$ cat config.mk
export PLATFORM = asap7
export DESIGN_NAME = sar_scan_sequencer
export DESIGN_NICKNAME = d
export VERILOG_FILES = /design/src/rtl/sar_scan_sequencer.sv
export SDC_FILE = /design/constraint.sdc
export NUM_CORES = 1
export LEC_CHECK = 0
export BUFFER_PORTS_ARGS = -buffer_cell BUFx2_ASAP7_75t_R
export CAP_MARGIN = 20
export CORE_AREA = 1 1 9.5 10.5
export CORNER = BC
export CTS_BUF_LIST = BUFx16f_ASAP7_75t_R
export CTS_CLUSTER_SIZE = 20
export DETAILED_ROUTE_END_ITERATION = 16
export DIE_AREA = 0 0 10.5 11.5
export SYNTH_ARGS = -nofsm -noshare
export SYNTH_HDL_FRONTEND = slang
export SYNTH_SLANG_ARGS = --single-unit
$ cat constraint.sdc
# times in ps, capacitances in fF
create_clock -name clock -period 160 [get_ports clock]
set_input_delay 16 -clock clock [delete_from_list [all_inputs] [get_ports clock]]
set_output_delay 16 -clock clock [all_outputs]
set_load 10 [all_outputs]
$ cat src/rtl/sar_scan_sequencer.sv
// sar_scan_sequencer
// Steps an analog mux through the enabled channels. For each channel it waits
// a settling time, then runs one conversion on the 3-bit SAR and stores the
// result in that channel's slot of the results register.
//
// Ports
//   clock, reset     rising-edge clock, asynchronous active-low reset
//   start            one-cycle scan request, honoured only while idle
//   mode             0 = single scan, 1 = continuous scan
//   stop             one-cycle request to end scanning after the current conversion
//   chEnable[NCH]    channel enable mask, latched when a scan starts
//   nEndCnv          SAR end-of-conversion, high while converting
//   sarData[3]       SAR result, valid when nEndCnv falls
//   nStartCnv        active-low conversion request to the SAR
//   chSel            analog mux select
//   results[3*NCH]   channel i result in bits [3i+2:3i]
//   valid[NCH]       result for channel i is fresh in this scan
//   scanDone         one-cycle pulse at the end of a completed scan
//   busy             high whenever the sequencer is not idle
//   timeoutErr       sticky conversion timeout flag, cleared when a start is accepted
//   fsm_state        current FSM state, for observation
//
// SAR handshake: the sequencer drives nStartCnv low and holds it low until the
// SAR acknowledges by raising nEndCnv; it then releases nStartCnv at once (a
// request still low when the SAR finishes would restart it) and waits for
// nEndCnv to fall, sampling sarData on that cycle. Both phases together are
// bounded by TIMEOUT cycles.
module sar_scan_sequencer #(
  parameter int NCH     = 4,
  parameter int SETTLE  = 2,
  parameter int TIMEOUT = 31
) (
  input  logic                     clock,
  input  logic                     reset,
  input  logic                     start,
  input  logic                     mode,
  input  logic                     stop,
  input  logic [NCH-1:0]           chEnable,
  input  logic                     nEndCnv,
  input  logic [2:0]               sarData,
  output logic                     nStartCnv,
  output logic [$clog2(NCH)-1:0]   chSel,
  output logic [3*NCH-1:0]         results,
  output logic [NCH-1:0]           valid,
  output logic                     scanDone,
  output logic                     busy,
  output logic                     timeoutErr,
  output logic [2:0]               fsm_state
);

  localparam int CW = $clog2(NCH);
  localparam int SW = (SETTLE > 0) ? $clog2(SETTLE + 1) : 1;
  localparam int TW = $clog2(TIMEOUT + 1);

  typedef enum logic [2:0] {
    S_IDLE, S_SELECT, S_SETTLE, S_START, S_WAITACK, S_WAITEND, S_STORE, S_NEXT
  } state_t;

  state_t          state, state_d;
  logic [NCH-1:0]  en_mask, mask_d;
  logic [CW-1:0]   ptr, ptr_d;
  logic [SW-1:0]   scnt, scnt_d;
  logic [TW-1:0]   tcnt, tcnt_d;
  logic [2:0]      data_q, data_d;
  logic            stop_req, stop_d;
  logic            nstart_d, done_d, busy_d, terr_d;
  logic [CW-1:0]   chsel_d;
  logic [3*NCH-1:0] results_d;
  logic [NCH-1:0]  valid_d;
  logic [CW-1:0]   sel_lo;
  logic            higher;
  logic            tmo_hit;

  assign fsm_state = state;
  assign tmo_hit   = (tcnt == TW'(TIMEOUT - 1));

  // Lowest enabled channel at or above the scan pointer.
  always_comb begin
    sel_lo = '0;
    for (int i = NCH - 1; i >= 0; i--) begin
      if (en_mask[i] && (i >= int'(ptr))) sel_lo = CW'(i);
    end
  end

  // Is any enabled channel above the one just converted?
  always_comb begin
    higher = 1'b0;
    for (int i = 0; i < NCH; i++) begin
      if (en_mask[i] && (i > int'(chSel))) higher = 1'b1;
    end
  end

  always_comb begin
    state_d   = state;
    mask_d    = en_mask;
    ptr_d     = ptr;
    scnt_d    = scnt;
    tcnt_d    = tcnt;
    data_d    = data_q;
    stop_d    = stop_req;
    nstart_d  = nStartCnv;
    chsel_d   = chSel;
    results_d = results;
    valid_d   = valid;
    done_d    = 1'b0;
    terr_d    = timeoutErr;

    if ((state != S_IDLE) && stop) stop_d = 1'b1;

    case (state)
      S_IDLE: begin
        if (start) begin
          mask_d  = chEnable;
          valid_d = '0;
          terr_d  = 1'b0;
          ptr_d   = '0;
          if (chEnable == '0) done_d = 1'b1;
          else                state_d = S_SELECT;
        end
      end
      S_SELECT: begin
        chsel_d = sel_lo;
        scnt_d  = SW'(SETTLE);
        state_d = S_SETTLE;
      end
      S_SETTLE: begin
        if (scnt == '0) state_d = S_START;
        else            scnt_d  = scnt - 1'b1;
      end
      S_START: begin
        nstart_d = 1'b0;
        tcnt_d   = '0;
        state_d  = S_WAITACK;
      end
      S_WAITACK: begin
        tcnt_d = tcnt + 1'b1;
        if (nEndCnv) begin
          nstart_d = 1'b1;
          state_d  = S_WAITEND;
        end else if (tmo_hit) begin
          nstart_d = 1'b1;
          terr_d   = 1'b1;
          state_d  = S_NEXT;
        end
      end
      S_WAITEND: begin
        tcnt_d = tcnt + 1'b1;
        // A conversion that ends on the timeout cycle still counts as good.
        if (!nEndCnv) begin
          data_d  = sarData;
          state_d = S_STORE;
        end else if (tmo_hit) begin
          terr_d  = 1'b1;
          state_d = S_NEXT;
        end
      end
      S_STORE: begin
        results_d[3*int'(chSel) +: 3] = data_q;
        valid_d[chSel]                = 1'b1;
        state_d                       = S_NEXT;
      end
      S_NEXT: begin
        if (stop_req) begin
          state_d = S_IDLE;
        end else if (higher) begin
          ptr_d   = chSel + 1'b1;
          state_d = S_SELECT;
        end else begin
          done_d = 1'b1;
          if (mode) begin
            mask_d  = chEnable;
            valid_d = '0;
            ptr_d   = '0;
            state_d = (chEnable == '0) ? S_IDLE : S_SELECT;
          end else begin
            state_d = S_IDLE;
          end
        end
      end
      default: state_d = S_IDLE;
    endcase

    // A stop request never outlives the scan it ended or that ended anyway.
    if (state_d == S_IDLE) stop_d = 1'b0;
    busy_d = (state_d != S_IDLE);
  end

  always_ff @(posedge clock or negedge reset) begin
    if (!reset) begin
      state      <= S_IDLE;
      en_mask    <= '0;
      ptr        <= '0;
      scnt       <= '0;
      tcnt       <= '0;
      data_q     <= '0;
      stop_req   <= 1'b0;
      nStartCnv  <= 1'b1;
      chSel      <= '0;
      results    <= '0;
      valid      <= '0;
      scanDone   <= 1'b0;
      busy       <= 1'b0;
      timeoutErr <= 1'b0;
    end else begin
      state      <= state_d;
      en_mask    <= mask_d;
      ptr        <= ptr_d;
      scnt       <= scnt_d;
      tcnt       <= tcnt_d;
      data_q     <= data_d;
      stop_req   <= stop_d;
      nStartCnv  <= nstart_d;
      chSel      <= chsel_d;
      results    <= results_d;
      valid      <= valid_d;
      scanDone   <= done_d;
      busy       <= busy_d;
      timeoutErr <= terr_d;
    end
  end

endmodule

# After elaboration in Yosys (flattened, before gate mapping)
# Cells that the tools add are included.
[totals] reg_bits=42
[op_classes] bitwise_logic=2 n_lt_le_gt_ge=8 mul=1 n_eq_ne=17 n_addsub=4 shift=2 reduce_logical=29 n_mux=54
[ops] op="4-bit negation with 33-bit output" n=1
[ops] op="3-bit by 33-bit variable shift with 12-bit output, first input constant" n=1
[ops] op="3-bit by 33-bit variable part select with 12-bit output" n=1
[ops] op="4-bit two-way mux" n=8
[ops] op="3-bit case mux with 8 select lines" n=1
[ops] op="1-bit two-way mux" n=20
[ops] op="2-bit two-way mux" n=9
[ops] op="3-bit two-way mux" n=6
[ops] op="2-bit != test, second input constant" n=7
[ops] op="12-bit bitwise mux" n=1
[ops] op="3-bit equality test, second input constant" n=4
[ops] op="4-bit case mux with 3 select lines" n=1
[ops] op="3-bit nonzero test" n=4
[ops] op="5-bit case mux with 2 select lines" n=1
[ops] op="5-bit AND reduction" n=2
[ops] op="2-bit nonzero test" n=5
[ops] op="1-bit logical AND" n=8
[ops] op="2-bit case mux with 2 select lines" n=2
[ops] op="4-bit case mux with 2 select lines" n=1
[ops] op="4-bit AND reduction" n=2
[ops] op="3-bit by 2-bit equality test with 1-bit output, second input constant" n=2
[ops] op="3-bit zero test" n=2
[ops] op="3-bit != test, second input constant" n=2
[ops] op="2-bit AND reduction" n=3
[ops] op="other kinds (20)" n=23

# Longest topological paths before layout
# Gate-level depths: netlist (run 1).
[depth] ltp_word=10 depth_mapped=7

# Worst setup path after synthesis (run 1)
# OpenSTA, ideal clock, no wires.
[synth_timing] path_type="register to register" startpoint="register chSel[0]" endpoint="register valid[3]" path_stages_with_launch=6 t_required_ps=145.0 arrival_ps=174.8 path_buffers=0 setup_time_ps=15.0 path_slack_ps=-29.8 cell_sequence="DFFASRHQNx1 > INVx3 > OA211x2 > OR3x2 > NAND2x2 > AO32x1"
[synth_between] elab_chain_len=7 elab_cells_between_ends=18 classes_between="order compare (5); eq/ne (1); mux (6); bitwise (1); reduce/logical (5)"
[synth_rtl] element="from (decl)" line_no="42" text="output logic [$clog2(NCH)-1:0] chSel,"
[synth_rtl] element="from (signal assigned)" line_no="213" text="chSel <= chsel_d;"
[synth_rtl] element="1-bit by 2-bit greater-than comparator with 1-bit output" line_no="89" text="if (en_mask[i] && (i > int'(chSel))) higher = 1'b1;"
[synth_rtl] element="1-bit logical AND" line_no="89"
[synth_rtl] element="1-bit two-way mux (3 in series)" line_no="89"
[synth_rtl] element="2-bit != test (no line)"
[synth_rtl] element="5-bit AND reduction (no line)"
[synth_rtl] element="to (signal assigned)" line_no="215" text="valid <= valid_d;"
[synth_rtl] element="to (decl)" line_no="44" text="output logic [NCH-1:0] valid,"
# Several ways; a longest one is shown, not always the timed one.
# A chain may end at the register's enable or synchronous reset.

# Worst setup path in the final report (run 1)
[layout_timing] startpoint="register state[1] (netlist: fsm_state[1])" endpoint="register results[11]"
[layout_between] elab_chain_len=1
[layout_rtl] element="from (decl)" line_no="59" text="state_t state, state_d;"
[layout_rtl] element="from (signal assigned)" line_no="205" text="state <= state_d;"
[layout_rtl] element="3-bit equality test" line_no="110" text="case (state)"
[layout_rtl] element="to (signal assigned)" line_no="214" text="results <= results_d;"
[layout_rtl] element="to (decl)" line_no="43" text="output logic [3*NCH-1:0] results,"
# No other way between the ends.

==> out/qor.csv, run 1 <==
metric,value,unit
Mapped Cells,220,
Final WS setup,-13.5,ps
drc violations,0,
Longest Clk Path Bufs,2,
Max-slew headroom,77.4,%
total gr overflow,0,
IO Pins,38,
clk_skew,2.24,ps
"Cell Chain, Critical Path",BUFx6f > INVx8 > NAND2x2 > OR4x2 > NAND2x1 > OA21x2,
post-layout util,59.6,%
H-tree levels,2,
vias per cell,5.74,
IO buf count,37,
final wirelength,612,um
CP peak stage delay,55,ps
chip width,10.5,um
Detail Route Antenna Nets,0,
DR WL M4,34,um
pin count of the biggest net entering global routing,23,
Synth Area per Inst,0.145,um^2
Clock Sinks,42,
pre-CTS WS,-15.9,ps
post-DP HPWL,462,um
row cnt,34,
Hold Crit Class,in2async,
final worst path period need,174,ps
Diodes inserted,0,
share of cells above drive strength 1,44.2,%
CTS tree,done,
Die ar.,121,um^2
CP Class,reg2reg,
final setup vio count,37,
vias in the first global route,2269,
Initial Util,41.3,%
Clock Root Buffer,BUFx16f,
RSZ-0062 raised after global routing,yes,
static leakage,24.9,nW
core area,77.3,um^2
final RePlAce weighted congestion,0.540,
post-synthesis sequential area ratio,49.8,%
Power Dens Cells,66900,mW/mm^2
clock buffer count from CTS,5,
clk slew on worst S/H paths,11,ps
CP Data Arrival Time,191,ps
Worst-Margin Slew,72.3,ps
via count,2365,
area growth from synthesis to layout,44.2,%
M2 wire length,240,um
Initial DRT Pass Iterations,2,
most frequent cells in the layout,"DFFASRHQNx1 (42), TIEHIx1 (42), BUFx2 (39)",
final worst-path cycle share,108,%
Ys Warns,1,
failing checks,setup timing,
Hold Slack,2.99,ps
CP Launch Type,flip-flop,
WP data required,178,ps
outcome,"finished, violations left",
"slowest stage cell, crit path",DFFASRHQNx1,
M3 WL,309,um
Avg WL per Cell,1.49,um
die height,11.5,um
Synth Flop Type,DFFASRHQNx1,
crit path max fanout,5,
Max VDD drop,14.9,mV
Netlist Area Pre-Place,32.0,um^2
"Clk Latency, worst-skew pair",32,ps
Max-Cap Viols,0,
"Distinct cells, synth",33,
DRT iter0 DRCs,45,
overall power,0.00308,W
ys async rst share,100,%
fillers,442,
GRT Total Usage,6.26,%
first-pass GRT wire length,1.00,mm
nets,356,
Final Slew Violations,0,
Yosys reg bits,42,
"Hold Vio Cnt, Final",0,
Crit. End Element,flip-flop,
fmax,5760,MHz
==> per-layer routing <==
| layer | vias to the layer above | global-route usage, % | part of all wire, % |
|---|---|---|---|
| M7 | - | 0 | 0 |
| M6 | 0 | 0 | 0 |
| M5 | 0 | 2.46 | 4.6 |
| M4 | 24 | 1.77 | 5.6 |
| M3 | 88 | 12.9 | 50 |
| M2 | 1320 | 13.5 | 39 |
| M1 | 933 | - | - |
==> cell type report <==
type | instances | area [um^2] | area share, %
sequential | 42 | 15.9 | 34.6
clock buffer | 5 | 1.60 | 3.48
multi-input combinational | 127 | 14.2 | 30.9
tie | 42 | 1.84 | 3.99
inverter | 41 | 2.07 | 4.49
tap | 68 | 1.98 | 4.30
timing repair buffer | 84 | 8.12 | 17.6
clock inverter | 3 | 0.292 | 0.633
==> cells by family after synthesis <==
| kind of cell | after synthesis | share of synthesized area (%) |
|---|---|---|
| compound gates | 65 | 22.7 |
| simple gates | 59 | 17.3 |
| buf+inv | 50 | 8.53 |
| flops | 42 | 49.8 |
| xor+xnor | 3 | 1.51 |
| other cells | 1 | 0.137 |
==> where the power goes <==
part / switching [W] / internal, W
clock network: 0.000175 / 0.000298
logic: 0.00100 / 0.000852
registers: 0.000132 / 0.000621
total: 0.00131 / 0.00177
==> per-stage QoR <==
stage	instance area [um^2]	setup TNS, ps	std cells
3_3_place_gp	40.8	-256	388
2_1_floorplan	34.2	-316	261
6_report	46.1	-276	412
5_1_grt	46.1	-437	412
3_5_place_dp	40.8	-305	388
4_1_cts	44.4	-287	409
==> sequential cells by signal, summed over array words and instances, names as in the netlist, 2 cells and up <==
| name | cells |
|---|---|
| results | 12 |
| valid | 4 |
| ptr | 2 |
| en_mask | 4 |
| chSel | 2 |
| scnt | 2 |
| fsm_state | 3 |
| data_q | 3 |
| tcnt | 5 |
==> synth_stat cells (2+ instances only) <==
cell	number	area, um^2
DFFASRHQNx1	42	15.9
AND2x2	3	0.262
OAI21x1	5	0.583
INVx1	37	1.62
AO32x1	4	0.467
AOI211x1	4	0.700
AND3x1	12	1.05
AO21x1	13	1.14
OR3x1	5	0.437
BUFx2	6	0.437
OAI22x1	4	0.583
NOR3x1	2	0.321
INVx3	2	0.146
OR2x2	3	0.262
XNOR2x2	3	0.481
INVx2	2	0.117
BUFx6f	2	0.292
NAND2x1	19	1.66
NOR2x1	5	0.437
OA21x2	27	2.76
AOI21x1	4	0.467
OR4x1	5	0.510
==> worst paths after layout <==
check / end / startpoint / slack (ps) / cells past startpoint
setup / recovery: results[11] / fsm_state[1] / -14 / 6
hold / removal: results[7] / reset / 3 / 2
setup reg to reg: results[11] / fsm_state[1] / -14 / 6
hold reg to reg: timeoutErr / timeoutErr / 39 / 1
max in group asynchronous: timeoutErr / reset / 102 / 3
min in group clock: en_mask[3] / chEnable[3] / 8 / 3
==> worst max-delay path, delay by kind of cell (launching register included) <==
family | cells | cell delay [ps]
simple gates | 3 | 53
buf+inv | 2 | 31
compound gates | 1 | 17
flops | 1 | 55
==> repair_timing <==
item	4_1_cts	5_1_grt
setup buffers	7	3
endpoints found under the setup margin	37	36
endpoints found under the hold margin	23	0
cloned	1	0
resized for setup	20	26
hold buffers	5	0
pin swaps	14	20
Note: power is estimated with default switching activity, not from simulation.
==> run 2: changes to the inputs <==
--- a/config.mk
+++ b/config.mk
@@ -5,14 +5,15 @@
 export SDC_FILE = /design/constraint.sdc
 export NUM_CORES = 1
 export LEC_CHECK = 0
+export ABC_AREA = 1
 export BUFFER_PORTS_ARGS = -buffer_cell BUFx2_ASAP7_75t_R
 export CAP_MARGIN = 20
-export CORE_AREA = 1 1 9.5 10.5
+export CORE_AREA = 1 1 9.6 10.7
 export CORNER = BC
 export CTS_BUF_LIST = BUFx16f_ASAP7_75t_R
 export CTS_CLUSTER_SIZE = 20
 export DETAILED_ROUTE_END_ITERATION = 16
-export DIE_AREA = 0 0 10.5 11.5
+export DIE_AREA = 0 0 10.6 11.7
 export SYNTH_ARGS = -nofsm -noshare
 export SYNTH_HDL_FRONTEND = slang
 export SYNTH_SLANG_ARGS = --single-unit
==> out/qor.csv, run 2 <==
metric,value,unit,change
outcome,"finished, violations left",,
failing checks,"hold timing, setup timing",,
FF/Latch Area,15.9,um^2,unchanged
Longest Clk Path Bufs,2,,unchanged
Initial Util,41.3,%,about the same
final worst-path cycle share,111,%,+2.1 points
post-synthesis sequential area ratio,47.8,%,-2.0 points
Biggest register,results,,
RSZ-0062 raised after global routing,yes,,
"Clk Latency, worst-skew pair",32,ps,about the same
final wirelength,617,um,+0.82%
clk slew on worst S/H paths,10,ps,about the same
Final WS setup,-16.8,ps,-3.32 ps
Final Slew Violations,0,,unchanged
IO Pins,38,,unchanged
total gr overflow,0,,unchanged
Diodes inserted,0,,unchanged
vias in the first global route,2287,,+0.79%
Max VDD drop,14.3,mV,-4.0%
post-DP HPWL,508,um,+10%
"Hold Vio Cnt, Final",2,,+2
clock buffer count from CTS,5,,unchanged
fmax,5660,MHz,-1.9%
Yosys reg bits,42,,unchanged
Die ar.,124,um^2,+2.7%
CTS tree,done,,
most frequent cells in the layout,"INVx1 (44), DFFASRHQNx1 (42), TIEHIx1 (42)",,
static leakage,26.3,nW,+5.7%
M2 wire length,232,um,-3.3%
"most common cell after layout, fill and taps aside",INVx1,,
GRT Total Usage,6.48,%,+0.22 points
Max-Cap Viols,0,,unchanged
row cnt,35,,+2.9%
share of cells above drive strength 1,36.7,%,-7.5 points
fillers,470,,+6.3%
first-pass GRT wire length,1.04,mm,+3.5%
H-tree levels,2,,unchanged
final worst path period need,177,ps,+3.32 ps
die height,11.7,um,+1.7%
largest area contributor in the netlist,DFFASRHQNx1,,
Avg WL per Cell,1.37,um,-7.5%
post-layout util,59.3,%,-0.25 points
CP Class,reg2reg,,
final setup vio count,29,,-22%
Initial DRT Pass Iterations,2,,unchanged
Multi-input gate area,15.3,um^2,+7.3%
Clock Sinks,42,,unchanged
Hold Crit Class,in2async,,
via count,2364,,-0.042%
final RePlAce weighted congestion,0.519,,-3.9%
Netlist Area Pre-Place,33.3,um^2,+4.3%
pin count of the biggest net entering global routing,17,,-26%
area growth from synthesis to layout,43.5,%,
"Distinct cells, synth",29,,-12%
CP Data Arrival Time,194,ps,+3 ps
max reg flops,12,,unchanged
most instantiated library cell after synthesis,INVx1,,
Synth top cells by count,"INVx1 (46), DFFASRHQNx1 (42), NAND2x1 (27), NOR2x1 (26), AO21x1 (24)",,
M3 WL,318,um,+2.9%
Mapped Cells,245,,+11%
DR WL M4,40,um,+18%
WP data required,177,ps,about the same
clk_skew,2.76,ps,+0.514 ps
top cell type's share of synthesized area,47.8,%,-2.0 points
IO buf count,37,,unchanged
pre-CTS WS,-12.2,ps,+3.66 ps
drc violations,0,,unchanged
Synth area leaders,"DFFASRHQNx1 (48%), NAND2x1 (7.1%), NOR2x1 (6.8%)",,
Ys Warns,1,,unchanged
core area,80.6,um^2,+4.3%
CP Launch Type,flip-flop,,
Top Registers,"results (12), tcnt (5)",,
crit path max fanout,6,,+1
setup TNS,-235,ps,+40.7 ps
Synth Area per Inst,0.136,um^2,-6.4%
Crit. End Element,flip-flop,,
Detail Route Antenna Nets,0,,unchanged
chip width,10.6,um,+0.95%
ys async rst share,100,%,unchanged
Clock Root Buffer,BUFx16f,,
Power Dens Cells,57400,mW/mm^2,-14%
DRT iter0 DRCs,20,,-56%
Max-slew headroom,84.2,%,+6.8 points
Worst-Margin Slew,50.5,ps,-21.8 ps
nets,391,,+9.8%
Synth Flop Type,DFFASRHQNx1,,
vias per cell,5.27,,-8.3%
Hold Slack,-0.509,ps,-3.50 ps
[run 2: worst paths after layout]
check                                  start     endpoint  slack, ps  cells past startpoint
worst max-delay path            fsm_state[2]   en_mask[2]        -17                      9
worst min-delay path                   reset      tcnt[4]       -0.5                      2
worst max register to register  fsm_state[2]   en_mask[2]        -17                      9
worst min register to register      valid[3]     valid[3]         38                      1
max in group asynchronous              reset  results[11]        114                      3
min in group clock                   nEndCnv    nStartCnv          4                      3
[run 2: where the power goes]
group	switching, W	total (W)	internal [W]
logic	0.000949	0.00163	0.000680
registers	0.000100	0.000661	0.000561
clock network	0.000163	0.000455	0.000291
[run 2: cell families after synthesis]
family | Yosys count | share of synthesized area (%)
compound gates | 56 | 17.7
xor+xnor | 1 | 0.481
buf+inv | 58 | 8.97
flops | 42 | 47.8
other cells | 1 | 0.131
simple gates | 87 | 24.9
[run 2: cell type report]
class | instances | share of cell area, %
tie cells | 42 | 3.84
multi-input cells | 144 | 31.9
repair buffers | 89 | 17.3
clock buffers | 5 | 3.35
clock inverters | 3 | 0.396
well taps | 70 | 4.27
inverters | 54 | 5.67
flip-flops and latches | 42 | 33.3
[run 2: worst max-delay path: stages (launching register included)]
cell	delay, ps
DFFASRHQNx1	50
BUFx6f	18
NAND2x2	7
NOR3x1	12
INVx2	10
NAND2x2	11
NAND2x2	12
NOR2x2	17
NAND2x1	11
NAND2x1	11
[run 2: per-layer routing]
layer / share of wire, % / global-route usage (%)
M7: 0 / 0
M6: 0 / 0
M2: 38 / 14.0
M5: 4.1 / 2.36
M3: 52 / 13.6
M4: 6.5 / 1.68
[run 2: stage by stage]
step                total power, W  cells  cell area, um^2
floorplan                  0.00174    286             35.7
global placement           0.00214    429             43.8
detailed placement         0.00215    429             43.8
CTS                        0.00268    446             46.9
global route               0.00284    449             47.8
finish                     0.00274    449             47.8
[run 2: repair_timing]
action | CTS | global route
pin swaps | 8 | 24
gates cloned | 1 | 0
setup buffers | 3 | 4
hold endpoints to repair | 16 | 0
endpoints found under the setup margin | 29 | 35
gates resized for setup | 14 | 14
hold buffers | 5 | 0
==> run 3: changes to the inputs <==
--- a/config.mk
+++ b/config.mk
@@ -14,6 +14,8 @@
 export CTS_CLUSTER_SIZE = 20
 export DETAILED_ROUTE_END_ITERATION = 16
 export DIE_AREA = 0 0 10.6 11.7
+export SETUP_SLACK_MARGIN = 15.0
+export SLEW_MARGIN = 20
 export SYNTH_ARGS = -nofsm -noshare
 export SYNTH_HDL_FRONTEND = slang
 export SYNTH_SLANG_ARGS = --single-unit
==> out/qor.csv, run 3 (synthesized netlist as in run 2, its figures left out) <==
metric,value,unit,change
outcome,"finished, violations left",,
failing checks,setup timing,,
final worst-path cycle share,107,%,-3.9 points
Worst-Margin Slew,80.0,ps,+29.5 ps
most frequent cells in the layout,"INVx1 (44), DFFASRHQNx1 (42), TIEHIx1 (42)",,
"most common cell after layout, fill and taps aside",INVx1,,
final setup vio count,23,,-21%
"Clk Latency, worst-skew pair",32,ps,about the same
via count,2351,,-0.55%
chip width,10.6,um,unchanged
drc violations,0,,unchanged
reg2reg start,fsm_state[1],,
final RePlAce weighted congestion,0.523,,+0.67%
share of cells above drive strength 1,36.7,%,unchanged
"Cell Chain, Critical Path",BUFx6f > NOR2x2 > AND2x4 > NAND2x2 > NAND2x2 > NAND2x2 > BUFx6f > OAI21x1 > NAND2x1,,
row cnt,35,,unchanged
Crit. End Element,flip-flop,,
final worst path period need,171,ps,-6.24 ps
DRT iter0 DRCs,24,,+20%
Die ar.,124,um^2,unchanged
CP Launch Type,flip-flop,,
pre-CTS WS,-8.05,ps,+4.16 ps
Clock Root Buffer,BUFx16f,,
pin count of the biggest net entering global routing,25,,+8
nets,391,,unchanged
Worst R2R End,en_mask[0],,
Biggest register,results,,
GRT Total Usage,6.65,%,+0.16 points
Clock Sinks,42,,unchanged
CP most frequent cell,NAND2x2,,
Hold Crit Class,in2reg,,
clock buffer count from CTS,5,,unchanged
area growth from synthesis to layout,45.1,%,
crit path to,en_mask[0],,
R2R setup slack,-11,ps,+6 ps
Top Registers,"results (12), tcnt (5)",,
CTS tree,done,,
Final WS setup,-10.6,ps,+6.24 ps
Initial Util,41.3,%,unchanged
H-tree levels,2,,unchanged
IO buf count,37,,unchanged
Initial DRT Pass Iterations,3,,+1
clk slew on worst S/H paths,9,ps,about the same
WP data required,177,ps,about the same
vias per cell,5.24,,-0.55%
Crit. Startpoint,fsm_state[1],,
Diodes inserted,0,,unchanged
Longest Clk Path Bufs,2,,unchanged
CP Class,reg2reg,,
Final Slew Violations,0,,unchanged
vias in the first global route,2361,,+3.2%
static leakage,26.9,nW,+2.4%
CP peak stage delay,42,ps,-8 ps
Avg WL per Cell,1.34,um,-2.4%
Max-Cap Viols,0,,unchanged
die height,11.7,um,unchanged
CP Data Arrival Time,187,ps,-7 ps
crit path max fanout,5,,-1
final wirelength,602,um,-2.4%
setup TNS,-119,ps,+116 ps
"Hold Vio Cnt, Final",0,,-2
Detail Route Antenna Nets,0,,unchanged
RSZ-0062 raised after global routing,yes,,
max reg flops,12,,unchanged
fmax,5860,MHz,+3.7%
first-pass GRT wire length,1.05,mm,+1.4%
clk_skew,2.55,ps,-0.207 ps
IO Pins,38,,unchanged
worst reg2reg path depth,9,,unchanged
"slowest stage cell, crit path",DFFASRHQNx1,,
Power Dens Cells,58100,mW/mm^2,+1.3%
post-DP HPWL,494,um,-2.9%
Max VDD drop,12.4,mV,-13%
Hold Slack,2.82,ps,+3.33 ps
core area,80.6,um^2,unchanged
Max-slew headroom,75.0,%,-9.2 points
total gr overflow,0,,unchanged
[run 3: changes by cell type in the layout (fill, tap and decap cells not counted), moves of 2 or more]
cell | previous run | this run
BUFx12f | 1 | 4
BUFx2 | 40 | 38
INVx2 | 5 | 3
BUFx3 | 33 | 31
[run 3: per-layer routing]
metal  vias to the layer above  track usage, %  wire length, um
M7                           -               0                0
M4                          23            2.76               48
M5                           0            2.33               24
M3                          76            13.8              301
M2                        1269            13.7              227
M1                         983               -                -
M6                           0               0                0
[run 3: worst min path at each step]
stage	start	end	depth (start not counted)
2_1_floorplan	reset	nStartCnv	0
3_3_place_gp	reset	results[1]	1
3_5_place_dp	reset	results[1]	1
4_1_cts	nEndCnv	nStartCnv	3
5_1_grt	nEndCnv	nStartCnv	3
6_report	nEndCnv	nStartCnv	3
[run 3: layout make-up]
class	count	area, um^2
Timing Repair Buffer	89	8.86
Tie cell	42	1.84
Multi-Input combinational cell	144	15.2
Clock buffer	5	1.60
Tap cell	70	2.04
Sequential cell	42	15.9
Clock inverter	3	0.204
Inverter	54	2.74
Fill cell	444	32.3
[run 3: power by group]
| group | total (W) | switching [W] | internal (W) |
|---|---|---|---|
| registers | 0.000657 | 0.0000963 | 0.000561 |
| clock network | 0.000458 | 0.000166 | 0.000292 |
| logic | 0.00170 | 0.000968 | 0.000728 |
[run 3: timing repair]
item | in CTS | in global routing
setup buffers | 3 | 3
setup endpoints to repair | 46 | 47
resized for setup | 30 | 8
hold buffers | 5 | 0
gates cloned | 1 | 0
pin swaps | 16 | 9
endpoints found under the hold margin | 26 | 0
[run 3: worst max-delay path, delay by kind of cell, from the launching register on]
kind | cells | cell delay [ps]
flip-flops | 1 | 42
AO/OA/AOI/OAI | 1 | 8
buffers and inverters | 2 | 33
AND/OR/NAND/NOR | 6 | 70
[run 3: metrics by stage]
| stage | utilization (%) | std cells | power [W] | cell area, um^2 |
|---|---|---|---|---|
| after global placement | 54.7 | 429 | 0.00217 | 44.1 |
| after global routing | 60.0 | 449 | 0.00291 | 48.4 |
| final | 60.0 | 449 | 0.00281 | 48.4 |
| after floorplan | - | 286 | 0.00175 | 35.8 |
| after detailed placement | 54.7 | 429 | 0.00218 | 44.1 |
| after CTS | 59.2 | 446 | 0.00277 | 47.7 |
